File: config.mk
export PLATFORM = asap7
export DESIGN_NAME = parity_serial_controller
export DESIGN_NICKNAME = d
export VERILOG_FILES = /design/src/rtl/parity_ctrl_pkg.sv /design/src/rtl/parity_bit_calc.sv /design/src/rtl/parity_serial_controller.sv
export SDC_FILE = /design/constraint.sdc
export NUM_CORES = 1
export LEC_CHECK = 0
export ABC_AREA = 1
export BUFFER_PORTS_ARGS = -buffer_cell BUFx2_ASAP7_75t_R
export CAP_MARGIN = 30
export CORE_MARGIN = 2.5
export CORE_UTILIZATION = 35
export CORNER = TC
export DETAILED_ROUTE_END_ITERATION = 6
export PLACE_DENSITY = 0.53
export SLEW_MARGIN = 20
export SYNTH_ARGS = -nofsm -noshare
export SYNTH_HDL_FRONTEND = slang
export SYNTH_SLANG_ARGS = --single-unit
File: constraint.sdc
# times in ps, capacitances in fF
create_clock -name clk -period 260 [get_ports clk]
set_input_delay 52 -clock clk [delete_from_list [all_inputs] [get_ports clk]]
set_output_delay 52 -clock clk [all_outputs]
set_load 1 [all_outputs]
File: src/rtl/parity_ctrl_pkg.sv
// Shared types and line-level constants for the parity serial controller.
package parity_ctrl_pkg;

    typedef enum logic [2:0] {
        TX_IDLE,
        TX_START,
        TX_DATA,
        TX_PARITY,
        TX_STOP
    } tx_state_t;

    typedef enum logic [1:0] {
        RX_IDLE,
        RX_DATA,
        RX_PARITY,
        RX_STOP
    } rx_state_t;

    localparam logic PARITY_EVEN = 1'b0;
    localparam logic PARITY_ODD  = 1'b1;

    localparam int FRAME_BITS = 11;

    localparam logic IDLE_LEVEL  = 1'b1;
    localparam logic START_LEVEL = 1'b0;
    localparam logic STOP_LEVEL  = 1'b1;

endpackage

File: src/rtl/parity_bit_calc.sv
// Combinational parity bit: even = XOR of data, odd = its inverse.
module parity_bit_calc #(
    parameter int DATA_W = 8
) (
    input  logic [DATA_W-1:0] data_i,
    input  logic              mode_i,
    output logic              parity_o
);

    assign parity_o = (^data_i) ^ mode_i;

endmodule

File: src/rtl/parity_serial_controller.sv
// Framed serial TX/RX (start, 8 data LSB first, parity, stop) with a
// saturating count of received frames that failed parity or stop checks.
module parity_serial_controller
    import parity_ctrl_pkg::*;
#(
    parameter int DATA_W    = 8,
    parameter int ERR_CNT_W = 8
) (
    input  logic                 clk,
    input  logic                 rst,
    input  logic                 bit_en,
    input  logic                 parity_mode,
    input  logic                 tx_valid,
    input  logic [DATA_W-1:0]    tx_data,
    output logic                 tx_ready,
    output logic                 tx_serial,
    output logic                 tx_busy,
    input  logic                 rx_serial,
    output logic                 rx_valid,
    output logic [DATA_W-1:0]    rx_data,
    output logic                 rx_parity_err,
    output logic                 rx_frame_err,
    input  logic                 err_clear,
    output logic [ERR_CNT_W-1:0] err_count
);

    localparam logic [2:0] LAST_IDX = 3'(DATA_W - 1);

    // ---------------- TX ----------------
    tx_state_t         tx_state_q;
    logic [DATA_W-1:0] tx_data_q;
    logic              tx_mode_q;
    logic [2:0]        tx_idx_q;
    logic              tx_ready_q;
    logic              tx_serial_q;
    logic              tx_par;
    logic [2:0]        tx_idx_nxt;

    assign tx_idx_nxt = tx_idx_q + 3'd1;

    parity_bit_calc #(.DATA_W(DATA_W)) u_tx_par (
        .data_i   (tx_data_q),
        .mode_i   (tx_mode_q),
        .parity_o (tx_par)
    );

    // Accept ignores bit_en so a byte can be latched the moment TX goes idle.
    always_ff @(posedge clk or posedge rst) begin
        if (rst) begin
            tx_state_q  <= TX_IDLE;
            tx_data_q   <= '0;
            tx_mode_q   <= PARITY_EVEN;
            tx_idx_q    <= '0;
            tx_ready_q  <= 1'b1;
            tx_serial_q <= IDLE_LEVEL;
        end else begin
            case (tx_state_q)
                TX_IDLE: if (tx_valid) begin
                    tx_data_q   <= tx_data;
                    tx_mode_q   <= parity_mode;
                    tx_ready_q  <= 1'b0;
                    tx_serial_q <= START_LEVEL;
                    tx_state_q  <= TX_START;
                end
                TX_START: if (bit_en) begin
                    tx_idx_q    <= '0;
                    tx_serial_q <= tx_data_q[0];
                    tx_state_q  <= TX_DATA;
                end
                TX_DATA: if (bit_en) begin
                    if (tx_idx_q == LAST_IDX) begin
                        tx_serial_q <= tx_par;
                        tx_state_q  <= TX_PARITY;
                    end else begin
                        tx_idx_q    <= tx_idx_nxt;
                        tx_serial_q <= tx_data_q[tx_idx_nxt];
                    end
                end
                TX_PARITY: if (bit_en) begin
                    tx_serial_q <= STOP_LEVEL;
                    tx_state_q  <= TX_STOP;
                end
                TX_STOP: if (bit_en) begin
                    tx_serial_q <= IDLE_LEVEL;
                    tx_ready_q  <= 1'b1;
                    tx_state_q  <= TX_IDLE;
                end
                default: tx_state_q <= TX_IDLE;
            endcase
        end
    end

    // ---------------- RX ----------------
    rx_state_t         rx_state_q;
    logic [DATA_W-1:0] rx_shift_q;
    logic              rx_mode_q;
    logic [2:0]        rx_idx_q;
    logic              rx_par_bit_q;
    logic              rx_valid_q;
    logic [DATA_W-1:0] rx_data_q;
    logic              rx_perr_q;
    logic              rx_ferr_q;
    logic              rx_par;

    parity_bit_calc #(.DATA_W(DATA_W)) u_rx_par (
        .data_i   (rx_shift_q),
        .mode_i   (rx_mode_q),
        .parity_o (rx_par)
    );

    always_ff @(posedge clk or posedge rst) begin
        if (rst) begin
            rx_state_q   <= RX_IDLE;
            rx_shift_q   <= '0;
            rx_mode_q    <= PARITY_EVEN;
            rx_idx_q     <= '0;
            rx_par_bit_q <= 1'b0;
            rx_valid_q   <= 1'b0;
            rx_data_q    <= '0;
            rx_perr_q    <= 1'b0;
            rx_ferr_q    <= 1'b0;
        end else begin
            rx_valid_q <= 1'b0;
            case (rx_state_q)
                RX_IDLE: if (bit_en && rx_serial == START_LEVEL) begin
                    rx_mode_q  <= parity_mode;
                    rx_idx_q   <= '0;
                    rx_state_q <= RX_DATA;
                end
                RX_DATA: if (bit_en) begin
                    rx_shift_q <= {rx_serial, rx_shift_q[DATA_W-1:1]};
                    rx_idx_q   <= rx_idx_q + 3'd1;
                    if (rx_idx_q == LAST_IDX) rx_state_q <= RX_PARITY;
                end
                RX_PARITY: if (bit_en) begin
                    rx_par_bit_q <= rx_serial;
                    rx_state_q   <= RX_STOP;
                end
                RX_STOP: if (bit_en) begin
                    rx_valid_q <= 1'b1;
                    rx_data_q  <= rx_shift_q;
                    rx_perr_q  <= (rx_par != rx_par_bit_q);
                    rx_ferr_q  <= (rx_serial != STOP_LEVEL);
                    rx_state_q <= RX_IDLE;
                end
                default: rx_state_q <= RX_IDLE;
            endcase
        end
    end

    // ---------------- error counter ----------------
    logic [ERR_CNT_W-1:0] err_cnt_q, err_cnt_d;

    always_comb begin
        err_cnt_d = err_cnt_q;
        if (err_clear)
            err_cnt_d = '0;
        else if (rx_valid_q && (rx_perr_q || rx_ferr_q) && err_cnt_q != '1)
            err_cnt_d = err_cnt_q + ERR_CNT_W'(1);
    end

    always_ff @(posedge clk or posedge rst) begin
        if (rst) err_cnt_q <= '0;
        else     err_cnt_q <= err_cnt_d;
    end

    assign tx_ready      = tx_ready_q;
    assign tx_busy       = !tx_ready_q;
    assign tx_serial     = tx_serial_q;
    assign rx_valid      = rx_valid_q;
    assign rx_data       = rx_data_q;
    assign rx_parity_err = rx_perr_q;
    assign rx_frame_err  = rx_ferr_q;
    assign err_count     = err_cnt_q;

endmodule

---- After elaboration in Yosys (flattened, before gate mapping) ----
Index checks and enable logic that the tools add are counted.
operators by class
  muxes and demuxes ....................... 32
  reduce and logical (&&, ||, !) cells .... 26
  add/subtract/negate cells ............... 3
  equal/unequal tests ..................... 24
  bitwise logic cells ..................... 3
  magnitude comparators ................... 1
operators by type and width
  kind                                                                          number
  3-bit two-way mux                                                             10
  2-bit != test, second input constant                                          12
  8-bit two-way mux                                                             2
  8-bit XOR reduction                                                           2
  3-bit one-hot mux with 5 select lines                                         1
  3-bit one-hot mux with 2 select lines                                         2
  2-bit two-way mux                                                             5
  2-bit AND reduction                                                           5
  5-bit AND reduction                                                           2
  3-bit == test, second input constant                                          3
  8-bit by 1-bit adder with 8-bit output, second input constant                 1
  1-bit two-way mux                                                             8
  8-bit != test, second input constant                                          1
  2-bit one-hot mux with 4 select lines                                         1
  2-bit nonzero test                                                            4
  3-bit by 1-bit adder with 3-bit output, second input constant                 2
  3-bit by 2-bit == test with 1-bit output, second input constant               2
  3-bit AND reduction                                                           2
  6-bit AND reduction                                                           1
  2-bit == test, second input constant                                          2
  3-bit by 4-bit less-than comparator with 1-bit output, second input constant  1
  1-bit one-hot mux with 4 select lines                                         1
  4-bit AND reduction                                                           1
  4-bit nonzero test                                                            1
  other kinds (14)                                                              17
storage, ports and cells
  output and inout bits ................... 22
  register bits after elaboration ......... 51
  bits of input ports ..................... 15
  word-level logic and storage cells ...... 105

---- Depth between registers and ports, before layout ----
  word-level depth ........................ 6
  gate-level depth with buffers ........... 9

---- Modules after synthesis ----
Synthesis repeated with hierarchy kept, for this count alone.
second synthesis, totals
  cell total of the unflattened synthesis .. 341
  area total of the unflattened synthesis .. 45.781 um^2
by module, submodules not included
  module                    times used  cells an instance  area an instance (um^2)
  parity_serial_controller  1           295                40.299
  parity_bit_calc           2           23                 2.741

---- Worst setup path after synthesis ----
OpenSTA, ideal clock, no wires.
  kind .................................... register to register
  start point ............................. reg tx_state_q[2]
  end point ............................... reg tx_serial_q, in the netlist tx_serial
  data required time ...................... 235.8 ps
  data arrival time ....................... 229.0 ps
  clock period less this slack ............ 253.2 ps
  slack ................................... 6.8 ps
  buffers on the path ..................... 2
  stages on the path, launching flop included .. 8
  path through ............................ DFFASRHQNx1 > NAND2x1 > NOR2x1 > AND2x2 > BUFx4f > BUFx3 > NOR3x1 > AOI21x1
on the way
  word-level cells in the longest chain between the ends .. 4
  elaborated cells on any way between the ends .. 13
  those cells by class .................... eq/ne: 8; mux: 1; reduce/logical: 4
RTL lines
  element                                                                                   line                            RTL
  start, declared                                                                           parity_serial_controller.sv:30  tx_state_t tx_state_q;
  start signal, assigned                                                                    parity_serial_controller.sv:50  tx_state_q <= TX_IDLE;
  start signal, assigned                                                                    parity_serial_controller.sv:63  tx_state_q <= TX_START;
  start signal, assigned                                                                    parity_serial_controller.sv:68  tx_state_q <= TX_DATA;
  3-bit == test or 3-bit by 2-bit == test with 1-bit output (tied branches)                 parity_serial_controller.sv:57  case (tx_state_q)
  2-bit OR reduction (no line)                                                              n/a
  2-bit by 1-bit != test with 1-bit output (no line) or 4-bit nonzero test (tied branches)  n/a
  5-bit AND reduction (no line)                                                             n/a
  end signal, assigned                                                                      parity_serial_controller.sv:67  tx_serial_q <= tx_data_q[0];
  end signal, assigned                                                                      parity_serial_controller.sv:72  tx_serial_q <= tx_par;
  end signal, assigned                                                                      parity_serial_controller.sv:76  tx_serial_q <= tx_data_q[tx_idx_nxt];
  end, declared                                                                             parity_serial_controller.sv:35  logic tx_serial_q;
Several ways; a longest one is shown, not always the timed one.
A chain may end at the register's enable or synchronous reset.

---- Worst setup path in the final report ----
  start point ............................. reg err_cnt_q[0], in the netlist err_count[0]
  end point ............................... reg err_cnt_q[0], in the netlist err_count[0]
on the way
  word-level cells in the longest chain between the ends .. 3
  elaborated cells on any way between the ends .. 6
  those cells by class .................... add/sub: 1; eq/ne: 1; mux: 2; reduce/logical: 2
RTL lines
  element                                                                  line                                                              RTL
  start, declared                                                          parity_serial_controller.sv:152                                   logic [ERR_CNT_W-1:0] err_cnt_q, err_cnt_d;
  start signal, assigned                                                   parity_serial_controller.sv:164                                   else err_cnt_q <= err_cnt_d;
  8-bit by 1-bit adder with 8-bit output or 8-bit != test (tied branches)  parity_serial_controller.sv:159, parity_serial_controller.sv:158
  8-bit two-way mux or 1-bit logical AND (tied branches)                   parity_serial_controller.sv:158                                   else if (rx_valid_q && (rx_perr_q || rx_ferr_q) && err_cnt_q != '1)
  8-bit two-way mux or 2-bit nonzero test (tied branches)                  n/a
Several ways; a longest one is shown, not always the timed one. The select of a mux whose other input is x is not followed.

==> results_dict.tcl <==
set metrics [dict create \
    outcome "finished clean" \
    gp_congestion 0.4897 \
    first_iter_violations 37 \
    synth_common_cells "DFFASRHQNx1, INVx1, NOR2x1" \
    die_w_um 15.91 \
    slew_violations 0 \
    crit_path_end_kind "flop" \
    pre_cts_slack_ps 10.65 \
    layout.nets 415 \
    layout_min_cycle_time_ps 247.9 \
    yosysMostFrequentCell "DFFASRHQNx1" \
    final_util_pct 44.47 \
    path_clk_slew_ps 29 \
    synth-main-ff-cell "DFFASRHQNx1" \
    cap_violations 0 \
    start_util_pct 36.45 \
    p_leak_nw 33.75 \
    first_pass_iters 3 \
    async_flop_share_pct 100.0 \
    grt_use_total_pct 3.576 \
    synthAdderAreaFrac_pct 0 \
    antenna_left 0 \
    final_layout_size_suffix_gt1_share_pct 28.18 \
    yosysSeqAreaShare_pct 46.41 \
    hp-class "in2async" \
    ys_ff_latch 51 \
    numClockSinks 51 \
    path_class "reg2reg" \
    place_hpwl_um 586.2 \
    skew_ps 4.371 \
    synth-xor-area-share_pct 7.700 \
    rows 39 \
    via_per_inst 5.528 \
    ctsResizeCount 0 \
    power_density_mw_per_mm2 24970 \
    power_mw 1.269 \
    syn-mean-instance-area_um2 0.1403 \
    core_region_area_um2 114.3 \
    synth_largest_area_cell "DFFASRHQNx1" \
    detail_route.wirelength_um 725 \
    cts_tree "built" \
    period_share_pct 95.35 \
    clk_latency_ps 60 \
    routed-wl-m4_um 48 \
    crit_path_max_fanout 6 \
    vdd_drop_max_uv 8837 \
    m3_length_um 336 \
    wl_per_cell_um 1.514 \
    required_ps 306 \
    setup_viol 0 \
    fmax_mhz 4034 \
    rsz0062_at_grt "false" \
    critPathArrivalTime_ps 294 \
    fin_area_um2 50.83 \
    synth_comb_area_leader "simple AND/OR/NAND/NOR gates" \
    yosysWarnings 1 \
    syn-instance-count 297 \
    area.growth.synth_to_final_pct 22.02 \
    numCtsBuffers 5 \
    synth_compound_area_share_pct 17.40 \
    timing_worst_slew_pin_value_ps 76.62 \
    finalHoldWorstSlack_ps 3.005 \
    fp.dieH_um 15.91 \
    grt_pass1_wl_um 1182 \
    ios 37 \
    drcViolationCount 0 \
    via_count 2648 \
    htree_num_levels 2 \
    grt_pass1_vias 2448 \
    hold_viol 0 \
    synthSimpleGateAreaFrac_pct 21.18 \
    synth_top_area_share_pct 46.41 \
    die-area_um2 253.1 \
    cts_buffer_depth 2 \
    root_buffer "BUFx4" \
    wl_m2_um 308 \
    dr.max_layer_used "M5" \
    relSlewSlack_pct 76.06 \
    port_buffers 36 \
    final_cells 479 \
    grt_overflow 0 \
    ys_top_cells_by_area "DFFASRHQNx1, NOR2x1, AO21x1" \
    fin_setup_tns_ps 0 \
    cp-start-kind "flop" \
    grt_max_degree 19 \
    synth.distinct_cells 29 \
    fin_ws_ps 12.08 \
    synth.cell_area_um2 41.66 \
    dp.cells 468 \
    diodes 0 \
    placed_area_um2 49.53 \
]
==> cells in the final DEF (no fill, tap or decap), types with 6 or more instances in the layout <==
cell	n
INVx1	44
INVx2	6
OA21x2	10
AOI21x1	14
DFFASRHQNx1	51
TIEHIx1	51
AO21x1	34
BUFx2	36
BUFx3	15
NOR2x1	41
NAND2x1	22
XOR2x2	17
OR3x1	12
AND2x2	6
==> cell families after synthesis <==
logic type | Yosys count
simple gates | 95
compound gates | 71
buf+inv | 59
flops | 51
xor+xnor | 20
other cells | 1
==> critical path, stage by stage, from the launching register on <==
cell         delay (ps)
DFFASRHQNx1          74
NOR2x2               22
NAND2x2              16
NOR2x2               13
AND2x4               21
AOI21x1              20
BUFx3                31
AOI21x1              14
OA21x2               23
==> final cells by class <==
cell class	count	area, um^2
Clock buffer	7	0.9185
Clock inverter	1	0.1166
Fill cell	635	63.47
Inverter	52	2.449
Multi-Input combinational cell	186	19.27
Sequential cell	51	19.33
Tap cell	78	2.274
Tie cell	51	2.231
Timing Repair Buffer	53	4.228
==> metal layers <==
metal  vias up  global-route usage, %
M3          77                  6.924
M6           0                      0
M4          25                  1.557
M2        1460                  7.745
M1        1086                      -
M7           -                      0
M5           0                  1.232
==> registers in the layout, summed over array words and instances, names as in the netlist <==
signal,count
err_count,8
rx_data,8
rx_frame_err,1
rx_idx_q,3
rx_mode_q,1
rx_par_bit_q,1
rx_parity_err,1
rx_shift_q,8
rx_state_q,2
rx_valid,1
tx_data_q,8
tx_idx_q,3
tx_mode_q,1
tx_ready,1
tx_serial,1
tx_state_q,3
==> power by group <==
group          switching [mW]  internal (mW)  total, mW
clock network          0.0788         0.0700      0.149
logic                   0.332          0.379      0.712
registers              0.0802          0.328      0.409
total                   0.491          0.778       1.27
==> worst paths after layout <==
kind | slack (ps) | cells after the start | to | startpoint
setup / recovery | 12 | 8 | err_count[0] | err_count[0]
hold / removal | 3 | 2 | tx_data_q[6] | rst
setup reg to reg | 12 | 8 | err_count[0] | err_count[0]
hold reg to reg | 62 | 1 | rx_idx_q[1] | rx_idx_q[1]
max in group asynchronous | 189 | 3 | err_count[0] | rst
min in group clk | 8 | 2 | tx_data_q[0] | tx_data[0]
==> repair_timing <==
item | 4_1_cts | 5_1_grt
setup buffers | 0 | 3
hold buffers | 0 | 0
endpoints found under the setup margin | 0 | 3
Note: power is estimated with default switching activity, not from simulation.
